## config.mk

```make
export PLATFORM = asap7
export DESIGN_NAME = bus_trace_uart
export DESIGN_NICKNAME = d
export VERILOG_FILES = /design/src/rtl/bus_trace_uart.sv
export SDC_FILE = /design/constraint.sdc
export NUM_CORES = 1
export LEC_CHECK = 0
export BUFFER_PORTS_ARGS = -buffer_cell BUFx2_ASAP7_75t_R
export CAP_MARGIN = 20
export CELL_PAD_IN_SITES_DETAIL_PLACEMENT = 2
export CELL_PAD_IN_SITES_GLOBAL_PLACEMENT = 2
export CORE_MARGIN = 1.5
export CORE_UTILIZATION = 40
export CORNER = TC
export DETAILED_ROUTE_END_ITERATION = 8
export PLACE_DENSITY = 0.84
export RECOVER_POWER = 100
export SETUP_SLACK_MARGIN = 2.0
export SYNTH_ARGS = -nofsm -noshare
export SYNTH_HDL_FRONTEND = slang
export SYNTH_SLANG_ARGS = --single-unit
export TNS_END_PERCENT = 5
```

## constraint.sdc

```tcl
# times in ps, capacitances in fF
create_clock -name clk -period 660 [get_ports clk]
set_input_delay 33 -clock clk [delete_from_list [all_inputs] [get_ports clk]]
set_output_delay 33 -clock clk [all_outputs]
set_load 2 [all_outputs]
```

## src/rtl/bus_trace_uart.sv

```systemverilog
// Passive bus tracer: each completed 8088 bus cycle becomes a 4-byte record, queued and sent out an 8N1 UART.
// Optional build macro TRACE_MEM_READ_EN enables capture of memory-read (mrdc_n) cycles.
module bus_trace_uart #(
   parameter int CLK_DIV    = 434,
   parameter int FIFO_DEPTH = 16
) (
   input  logic        clk,
   input  logic        rst,
   input  logic        cap_en,
   input  logic [19:0] cpu_addr,
   input  logic [7:0]  bus_data,
   input  logic        mrdc_n,
   input  logic        mwtc_n,
   input  logic        iorc_n,
   input  logic        iowc_n,
   output logic        trace_tx,
   output logic        overflow,
   output logic        busy
);

   localparam int AW = $clog2(FIFO_DEPTH);
   localparam int CW = (CLK_DIV > 2) ? $clog2(CLK_DIV) : 1;
   localparam logic [CW-1:0] BAUD_RELOAD = CW'(CLK_DIV - 1);

   localparam logic [2:0] S_IDLE  = 3'd0;
   localparam logic [2:0] S_LOAD  = 3'd1;
   localparam logic [2:0] S_START = 3'd2;
   localparam logic [2:0] S_DATA  = 3'd3;
   localparam logic [2:0] S_STOP  = 3'd4;

   // Strobe vector is indexed by record type code.
   logic [3:0]  s_in, s_q, fall;
   logic        pend_q, pend_d;
   logic [1:0]  ptype_q, ptype_d;
   logic [19:0] paddr_q, paddr_d;
   logic        push, rise_pend;
   logic [29:0] rec_in;

   assign s_in = {iowc_n, iorc_n, mwtc_n, mrdc_n};
`ifdef TRACE_MEM_READ_EN
   assign fall = s_q & ~s_in;
`else
   assign fall = s_q & ~s_in & 4'b1110;
`endif
   assign rec_in    = {ptype_q, paddr_q, bus_data};
   assign rise_pend = pend_q & ~s_q[ptype_q] & s_in[ptype_q];

   always_comb begin
      pend_d  = pend_q;
      ptype_d = ptype_q;
      paddr_d = paddr_q;
      push    = 1'b0;
      if (rise_pend) begin
         pend_d = 1'b0;
         push   = cap_en;
      end else if (!pend_q && (|fall)) begin
         pend_d  = 1'b1;
         paddr_d = cpu_addr;
         if (fall[1])      ptype_d = 2'b01;
         else if (fall[0]) ptype_d = 2'b00;
         else if (fall[3]) ptype_d = 2'b11;
         else              ptype_d = 2'b10;
      end
   end

   logic [29:0] mem_q [FIFO_DEPTH];
   logic [AW:0] wr_q, wr_d, rd_q, rd_d;
   logic        empty, full, pop, wr_en, drop;

   assign empty = (wr_q == rd_q);
   assign full  = (wr_q[AW] != rd_q[AW]) && (wr_q[AW-1:0] == rd_q[AW-1:0]);
   assign wr_en = push && (!full || pop);
   assign drop  = push && full && !pop;
   assign wr_d  = wr_q + {{AW{1'b0}}, wr_en};
   assign rd_d  = rd_q + {{AW{1'b0}}, pop};

   always_ff @(posedge clk) begin
      if (wr_en) mem_q[wr_q[AW-1:0]] <= rec_in;
   end

   logic [2:0]    state_q, state_d;
   logic [CW-1:0] cnt_q, cnt_d;
   logic [2:0]    bit_q, bit_d;
   logic [1:0]    idx_q, idx_d;
   logic [29:0]   rec_q, rec_d;
   logic [7:0]    sh_q, sh_d;
   logic          tx_q, tx_d, busy_q, busy_d, ovf_q;

   assign pop = (state_q == S_IDLE) && !empty;

   always_comb begin
      state_d = state_q;
      cnt_d   = cnt_q;
      bit_d   = bit_q;
      idx_d   = idx_q;
      rec_d   = rec_q;
      sh_d    = sh_q;
      case (state_q)
         S_IDLE: begin
            if (!empty) begin
               rec_d   = mem_q[rd_q[AW-1:0]];
               idx_d   = 2'd0;
               cnt_d   = BAUD_RELOAD;
               state_d = S_LOAD;
            end
         end
         S_LOAD: begin
            case (idx_q)
               2'd0:    sh_d = {rec_q[29:28], 2'b00, rec_q[27:24]};
               2'd1:    sh_d = rec_q[23:16];
               2'd2:    sh_d = rec_q[15:8];
               default: sh_d = rec_q[7:0];
            endcase
            cnt_d   = BAUD_RELOAD;
            state_d = S_START;
         end
         S_START: begin
            if (cnt_q == '0) begin
               cnt_d   = BAUD_RELOAD;
               bit_d   = 3'd0;
               state_d = S_DATA;
            end else begin
               cnt_d = cnt_q - CW'(1);
            end
         end
         S_DATA: begin
            if (cnt_q == '0) begin
               cnt_d = BAUD_RELOAD;
               sh_d  = {1'b0, sh_q[7:1]};
               if (bit_q == 3'd7) state_d = S_STOP;
               else               bit_d   = bit_q + 3'd1;
            end else begin
               cnt_d = cnt_q - CW'(1);
            end
         end
         S_STOP: begin
            // Between bytes the stop bit ends one cycle early so LOAD fills it: no gap in the record.
            if (idx_q != 2'd3 && cnt_q == CW'(1)) begin
               idx_d   = idx_q + 2'd1;
               cnt_d   = BAUD_RELOAD;
               state_d = S_LOAD;
            end else if (cnt_q == '0) begin
               cnt_d   = BAUD_RELOAD;
               state_d = S_IDLE;
            end else begin
               cnt_d = cnt_q - CW'(1);
            end
         end
         default: state_d = S_IDLE;
      endcase
   end

   always_comb begin
      tx_d = 1'b1;
      if (state_q == S_START)     tx_d = 1'b0;
      else if (state_q == S_DATA) tx_d = sh_q[0];
   end

   assign busy_d = (wr_d != rd_d) || (state_d != S_IDLE);

   always_ff @(posedge clk) begin
      if (rst) begin
         s_q     <= '1;
         pend_q  <= 1'b0;
         ptype_q <= '0;
         paddr_q <= '0;
         wr_q    <= '0;
         rd_q    <= '0;
         state_q <= S_IDLE;
         cnt_q   <= '0;
         bit_q   <= '0;
         idx_q   <= '0;
         rec_q   <= '0;
         sh_q    <= '0;
         tx_q    <= 1'b1;
         busy_q  <= 1'b0;
         ovf_q   <= 1'b0;
      end else begin
         s_q     <= s_in;
         pend_q  <= pend_d;
         ptype_q <= ptype_d;
         paddr_q <= paddr_d;
         wr_q    <= wr_d;
         rd_q    <= rd_d;
         state_q <= state_d;
         cnt_q   <= cnt_d;
         bit_q   <= bit_d;
         idx_q   <= idx_d;
         rec_q   <= rec_d;
         sh_q    <= sh_d;
         tx_q    <= tx_d;
         busy_q  <= busy_d;
         ovf_q   <= ovf_q | drop;
      end
   end

   assign trace_tx = tx_q;
   assign overflow = ovf_q;
   assign busy     = busy_q;

endmodule
```

# Word-level counts from Yosys, hierarchy flattened
# Memory sizes are Yosys's and may differ from the RTL's. A register that Yosys moved wholly into a read port is not among the register bits.
# Cells that the tools add are included.
[totals] register_bits=65 latchBits=0 ram_bits=480 rom_bits=0 in_bits=35 output_inout_bits=3 memories=1
[mem_list] memory="mem_q" depth=16 width=30 rd=1 rd_ports_with_merged_regs=1 write_ports=1 line_no="66" text="logic [29:0] mem_q [FIFO_DEPTH];"
[classes] addsub=5 n_mul=0 div_mod_pow=0 order_cmp=1 n_eq_ne=18 n_shift=0 muxes=32 bitwise_logic=8 n_reduce_logical=30
[op_table] op="$pmux W9 S4" n=1
[op_table] op="$mux W3" n=9
[op_table] op="$mux W9" n=3
[op_table] op="$pmux W8 S3" n=1
[op_table] op="$pmux W8 S2" n=1
[op_table] op="$pmux W3 S5" n=1
[op_table] op="$ne A2 B2 Y1 const B" n=6
[op_table] op="$add A5 B1 Y5" n=2
[op_table] op="$eq A9 B1 Y1 const B" n=1
[op_table] op="$logic_not A9 Y1" n=1
[op_table] op="$sub A9 B1 Y9 const B" n=1
[op_table] op="$mux W1" n=8
[op_table] op="$mux W8" n=1
[op_table] op="$reduce_and A2 Y1" n=4
[op_table] op="$logic_and A1 B1 Y1" n=7
[op_table] op="$eq A3 B2 Y1 const B" n=2
[op_table] op="$eq A3 B3 Y1 const B" n=2
[op_table] op="$mux W2" n=3
[op_table] op="$pmux W3 S2" n=1
[op_table] op="$reduce_bool A2 Y1" n=3
[op_table] op="$eq A5 B5 Y1" n=1
[op_table] op="$ne A5 B5 Y1" n=1
[op_table] op="$and A4 B4 Y4" n=1
[op_table] op="$bmux W1 S2" n=2
[op_table] op="other kinds (23)" n=31

# Longest topological paths before layout
[logic_depth] ltp_word=10 depth_mapped=11

# Worst setup path after synthesis
# No wires, ideal clock.
[synth_timing] path_type="reg-to-reg" startpoint="register ptype_q[0]" endpoint="memory mem_q[10][18]" setup_time_ps=21.2 arrival_ps=317.0 setup_slack_ps=321.9 stages_incl_launch_ff=9 synth_period_minus_slack_ps=338.1 path_cell_list="DFFHQNx1 > INVx3 > AOI211x1 > NOR3x1 > NAND2x1 > OR5x1 > BUFx2 > BUFx2 > AOI21x1"
[synth_via] elab_chain_len=9 elab_cells_between_ends=11 cone_classes="mux: 7; bitwise: 3; reduce/logical: 1"
[synth_lines] item="from (decl)" line_no="34" text="logic [1:0] ptype_q, ptype_d;"
[synth_lines] item="from (signal assigned)" line_no="181" text="ptype_q <= ptype_d;"
[synth_lines] item="$bmux W1 S2" line_no="46" text="assign rise_pend = pend_q & ~s_q[ptype_q] & s_in[ptype_q];"
[synth_lines] item="$mux W1 (implied by the code)" line_no="46"
[synth_lines] item="$not A1 Y1" line_no="46"
[synth_lines] item="$and A1 B1 Y1" line_no="46"
[synth_lines] item="$and A1 B1 Y1 (*)" line_no="46"
[synth_lines] item="$mux W1 (*)" line_no="53" text="if (rise_pend) begin"
[synth_lines] item="$logic_and A1 B1 Y1 (*)" line_no="72" text="assign wr_en = push && (!full || pop);"
[synth_lines] item="$mux W1 (*)" line_no="78" text="if (wr_en) mem_q[wr_q[AW-1:0]] <= rec_in;"
[synth_lines] item="$mux W1 (implied by the code) (*)" line_no="78"
[synth_lines] item="to (decl)" line_no="66"
# Every way passes the cells marked *; elsewhere a longest branch is shown, timed or not. The select of a mux whose other input is x is not followed.

# Final worst setup path
[layout_timing] startpoint="register ptype_q[0]" endpoint="memory mem_q[13][19]"
# The elaborated chain is that of the path after synthesis.

==> flow_summary.yaml <==
status:
  status: "finished clean"
layout:
  nNetsFinal: 3106
  n_antenna_cell: 0
  final_core_util_pct: 41.7
  finish.instance_area_um2: 413
  drive_gt1_share_pct: 32.0
  area_delta_synth_final_pct: 3.06
  multi_input_area_um2: 196
  regArea_um2: 168
  fillers: 5841
worst_setup_path:
  worstPathArrival_ps: 661
  worstPathCellList: "INVx1 > AOI211x1 > NOR3x1 > AND3x1 > AND3x1 > BUFx2 > OA21x2"
  slowest_delay_ps: 118
  r2r-start: "ptype_q[0]"
  rr_worst_depth: 7
  cp_top_family: "buffers and inverters"
  critPathMostFrequentCell: "AND3x1"
  crit_type: "flop to flop"
  cp_max_fo: 44
  crit_buf_inv: 2
  crit_slowest_cell: "BUFx2"
  r2r_end: "mem_q[13][19]"
  critPathCaptureType: "flop"
  crit_required_ps: 737
  reg2reg_slack_ps: 76
  start_kind: "flop"
place:
  place_ws_ps: 170
  gp_congestion: 0.558
  port_buffers: 37
  placed_area_um2: 394
  hpwl_um: 6310
synth:
  syn_inst: 3166
  synth.ff_latch_count: 575
  yosysSeqAreaShare_pct: 41.9
  yosysTopAreaCellShare_pct: 41.9
  synthesis.nets: 3201
  synth_top_cell_by_area: "DFFHQNx1"
  yosys_warnings: 1
  avgSynthCellArea_um2: 0.126
  syn-cell-area_um2: 400
  synthTopCellsByArea: "DFFHQNx1 (42%), NAND2x1 (9.7%), OA211x2 (9.1%)"
  yosys.cell_types.count: 38
worst_hold_path:
  hold_class: "primary input to flop"
  whs_path_depth: 4
  hp-start: "mrdc_n"
  hold-path-endpoint: "s_q[0]"
sta:
  slew_viol_final: 0
  finalHoldViolCount: 0
  slew_headroom_pct: 3.24
  setup_ws_ps: 76.2
  finalCritPeriodShare_pct: 88.5
  fmax_mhz: 1710
  min_period_ps: 584
  fin_skew_ps: 11.2
  tightest_slew_ps: 310
  tns_ps: 0
  rsz0062_at_grt: "no"
  setup_violations: 0
die:
  io_pins: 38
  fp.dieH_um: 34.6
  fp.dieArea_um2: 1200
  start_util_pct: 40.5
  die_width_um: 34.6
  fp.coreArea_um2: 989
  num_rows: 116
routing:
  drc: 0
  routedWlPerCell_um: 3.09
  drt-pass1-iter-count: 4
  drtIter0Drc: 608
  ant_nets: 0
  totalWireLength_um: 10500
  vias: 27700
  via_per_inst: 8.19
global_route:
  grt_pass1_wl_um: 15600
  grt_max_degree: 169
  grt-ovfl-total: 0
  grt_usage_pct: 10.2
  grt_pass1_vias: 26600
clocking:
  insertion_delay_ps: 96
  cts_setup_buffers: 0
  cts_buffer_depth: 3
  clkSlewWorstSetupHoldPaths_ps: 16
  cts_buffers: 34
  h-tree-depth: 2
  cts_tree: "built"
  root_buffer: "BUFx8"
  clock-sinks: 575
pwr:
  power_w: 0.00299
  vdd.ir_drop.worst_mv: 2.96
  powerDensity_nw_per_um2: 7240
  power.leakage_nw: 429
run:
  drv_cap: 0
[routing by layer]
metal	part of all wire (%)	up-vias	track usage, %	wire (um)
M5	1.4	0	1.14	145
M3	52	1197	22.4	5410
M2	39	16100	24.2	4110
M1	-	10300	-	-
M6	0	0	0	0
M4	7.6	111	1.54	800
M7	0	-	0	0
[cell usage after synthesis, drive strengths merged]
library cell	number
AO31	1
NAND2	444
OA31	1
OR5	6
AND2	245
AO221	3
AND3	128
OAI21	5
OA211	313
AO32	1
AND4	13
AO21	123
NOR2	88
OR2	10
AOI21	225
NAND3	2
OR3	169
OA21	176
NOR3	3
AOI211	1
AO22	1
AND5	2
OR4	7
XNOR2	13
XOR2	8
OAI22	3
INV	306
BUF	294
DFFHQN	575
[how the worst max path moves through the flow]
stage,start,end,slack [ps],cells after the start
final,ptype_q[0],mem_q[13][19],76,7
after global routing,ptype_q[0],mem_q[13][19],66,7
after CTS,ptype_q[1],mem_q[10][19],168,6
after detailed placement,ptype_q[1],mem_q[10][19],170,6
after global placement,ptype_q[0],mem_q[10][11],182,7
after floorplan,ptype_q[0],mem_q[10][18],322,8
[area by class of cell]
cell class	count	area share [%]
clock inverter	8	0.180
sequential	575	40.6
timing repair buffer	163	3.21
inverter	306	3.25
multi-input combinational	1991	47.5
tap	291	2.06
clock buffer	52	3.20
[report_power, final]
part / leakage, nW / switching (W) / internal [W]
logic: 283 / 0.000441 / 0.000469
clock network: 21.2 / 0.000377 / 0.000422
registers: 125 / 0.0000983 / 0.00118
total: 429 / 0.000916 / 0.00207
[worst register-to-register path, stage delays in order (launching register included)]
cell and delay [ps]:
DFFHQNx1 99, INVx1 61, AOI211x1 54, NOR3x1 37
AND3x1 53, AND3x1 61, BUFx2 119, OA21x2 84
[cells in the final DEF, fill, tap and decap left out, drive strengths merged, types with 7 or more instances in the layout]
| cell | count |
|---|---|
| AND4 | 13 |
| XNOR2 | 13 |
| BUF | 215 |
| OA211 | 313 |
| OA21 | 176 |
| AND3 | 128 |
| AOI21 | 225 |
| NOR2 | 88 |
| OR4 | 7 |
| NAND2 | 444 |
| AO21 | 123 |
| DFFHQN | 575 |
| OR2 | 10 |
| AND2 | 245 |
| INV | 314 |
| XOR2 | 8 |
| OR3 | 169 |
[flip-flops by register name, indices dropped and copies added (netlist names)]
name / flops
bit_q: 3
busy: 1
cnt_q: 9
idx_q: 2
mem_q: 480
overflow: 1
paddr_q: 20
pend_q: 1
ptype_q: 2
rd_q: 5
rec_q: 30
s_q: 4
sh_q: 8
state_q: 3
trace_tx: 1
wr_q: 5
[repair_timing]
action / CTS / global route
resized for setup: 0 / 0
endpoints found under the hold margin: 116 / 0
endpoints found under the setup margin: 0 / 0
hold buffers: 77 / 0
[metrics by stage]
| stage | hold WS, ps | std cells |
|---|---|---|
| finish | 6.69 | 3386 |
| global route | 0.733 | 3386 |
| CTS | 1.27 | 3384 |
| detailed placement | 53.3 | 3247 |
| global placement | 52.7 | 3247 |
| floorplan | 43.4 | 3166 |
[cell families (layout without fill, tap and decap cells)]
| family | count (synthesis) | after routing | synth area share [%] |
|---|---|---|---|
| simple gates | 1117 | 1117 | 24.7 |
| buf+inv | 600 | 529 | 9.17 |
| compound gates | 853 | 853 | 23.4 |
| xor+xnor | 21 | 21 | 0.859 |
| flops | 575 | 575 | 41.9 |
Note: power is estimated with default switching activity, not from simulation.
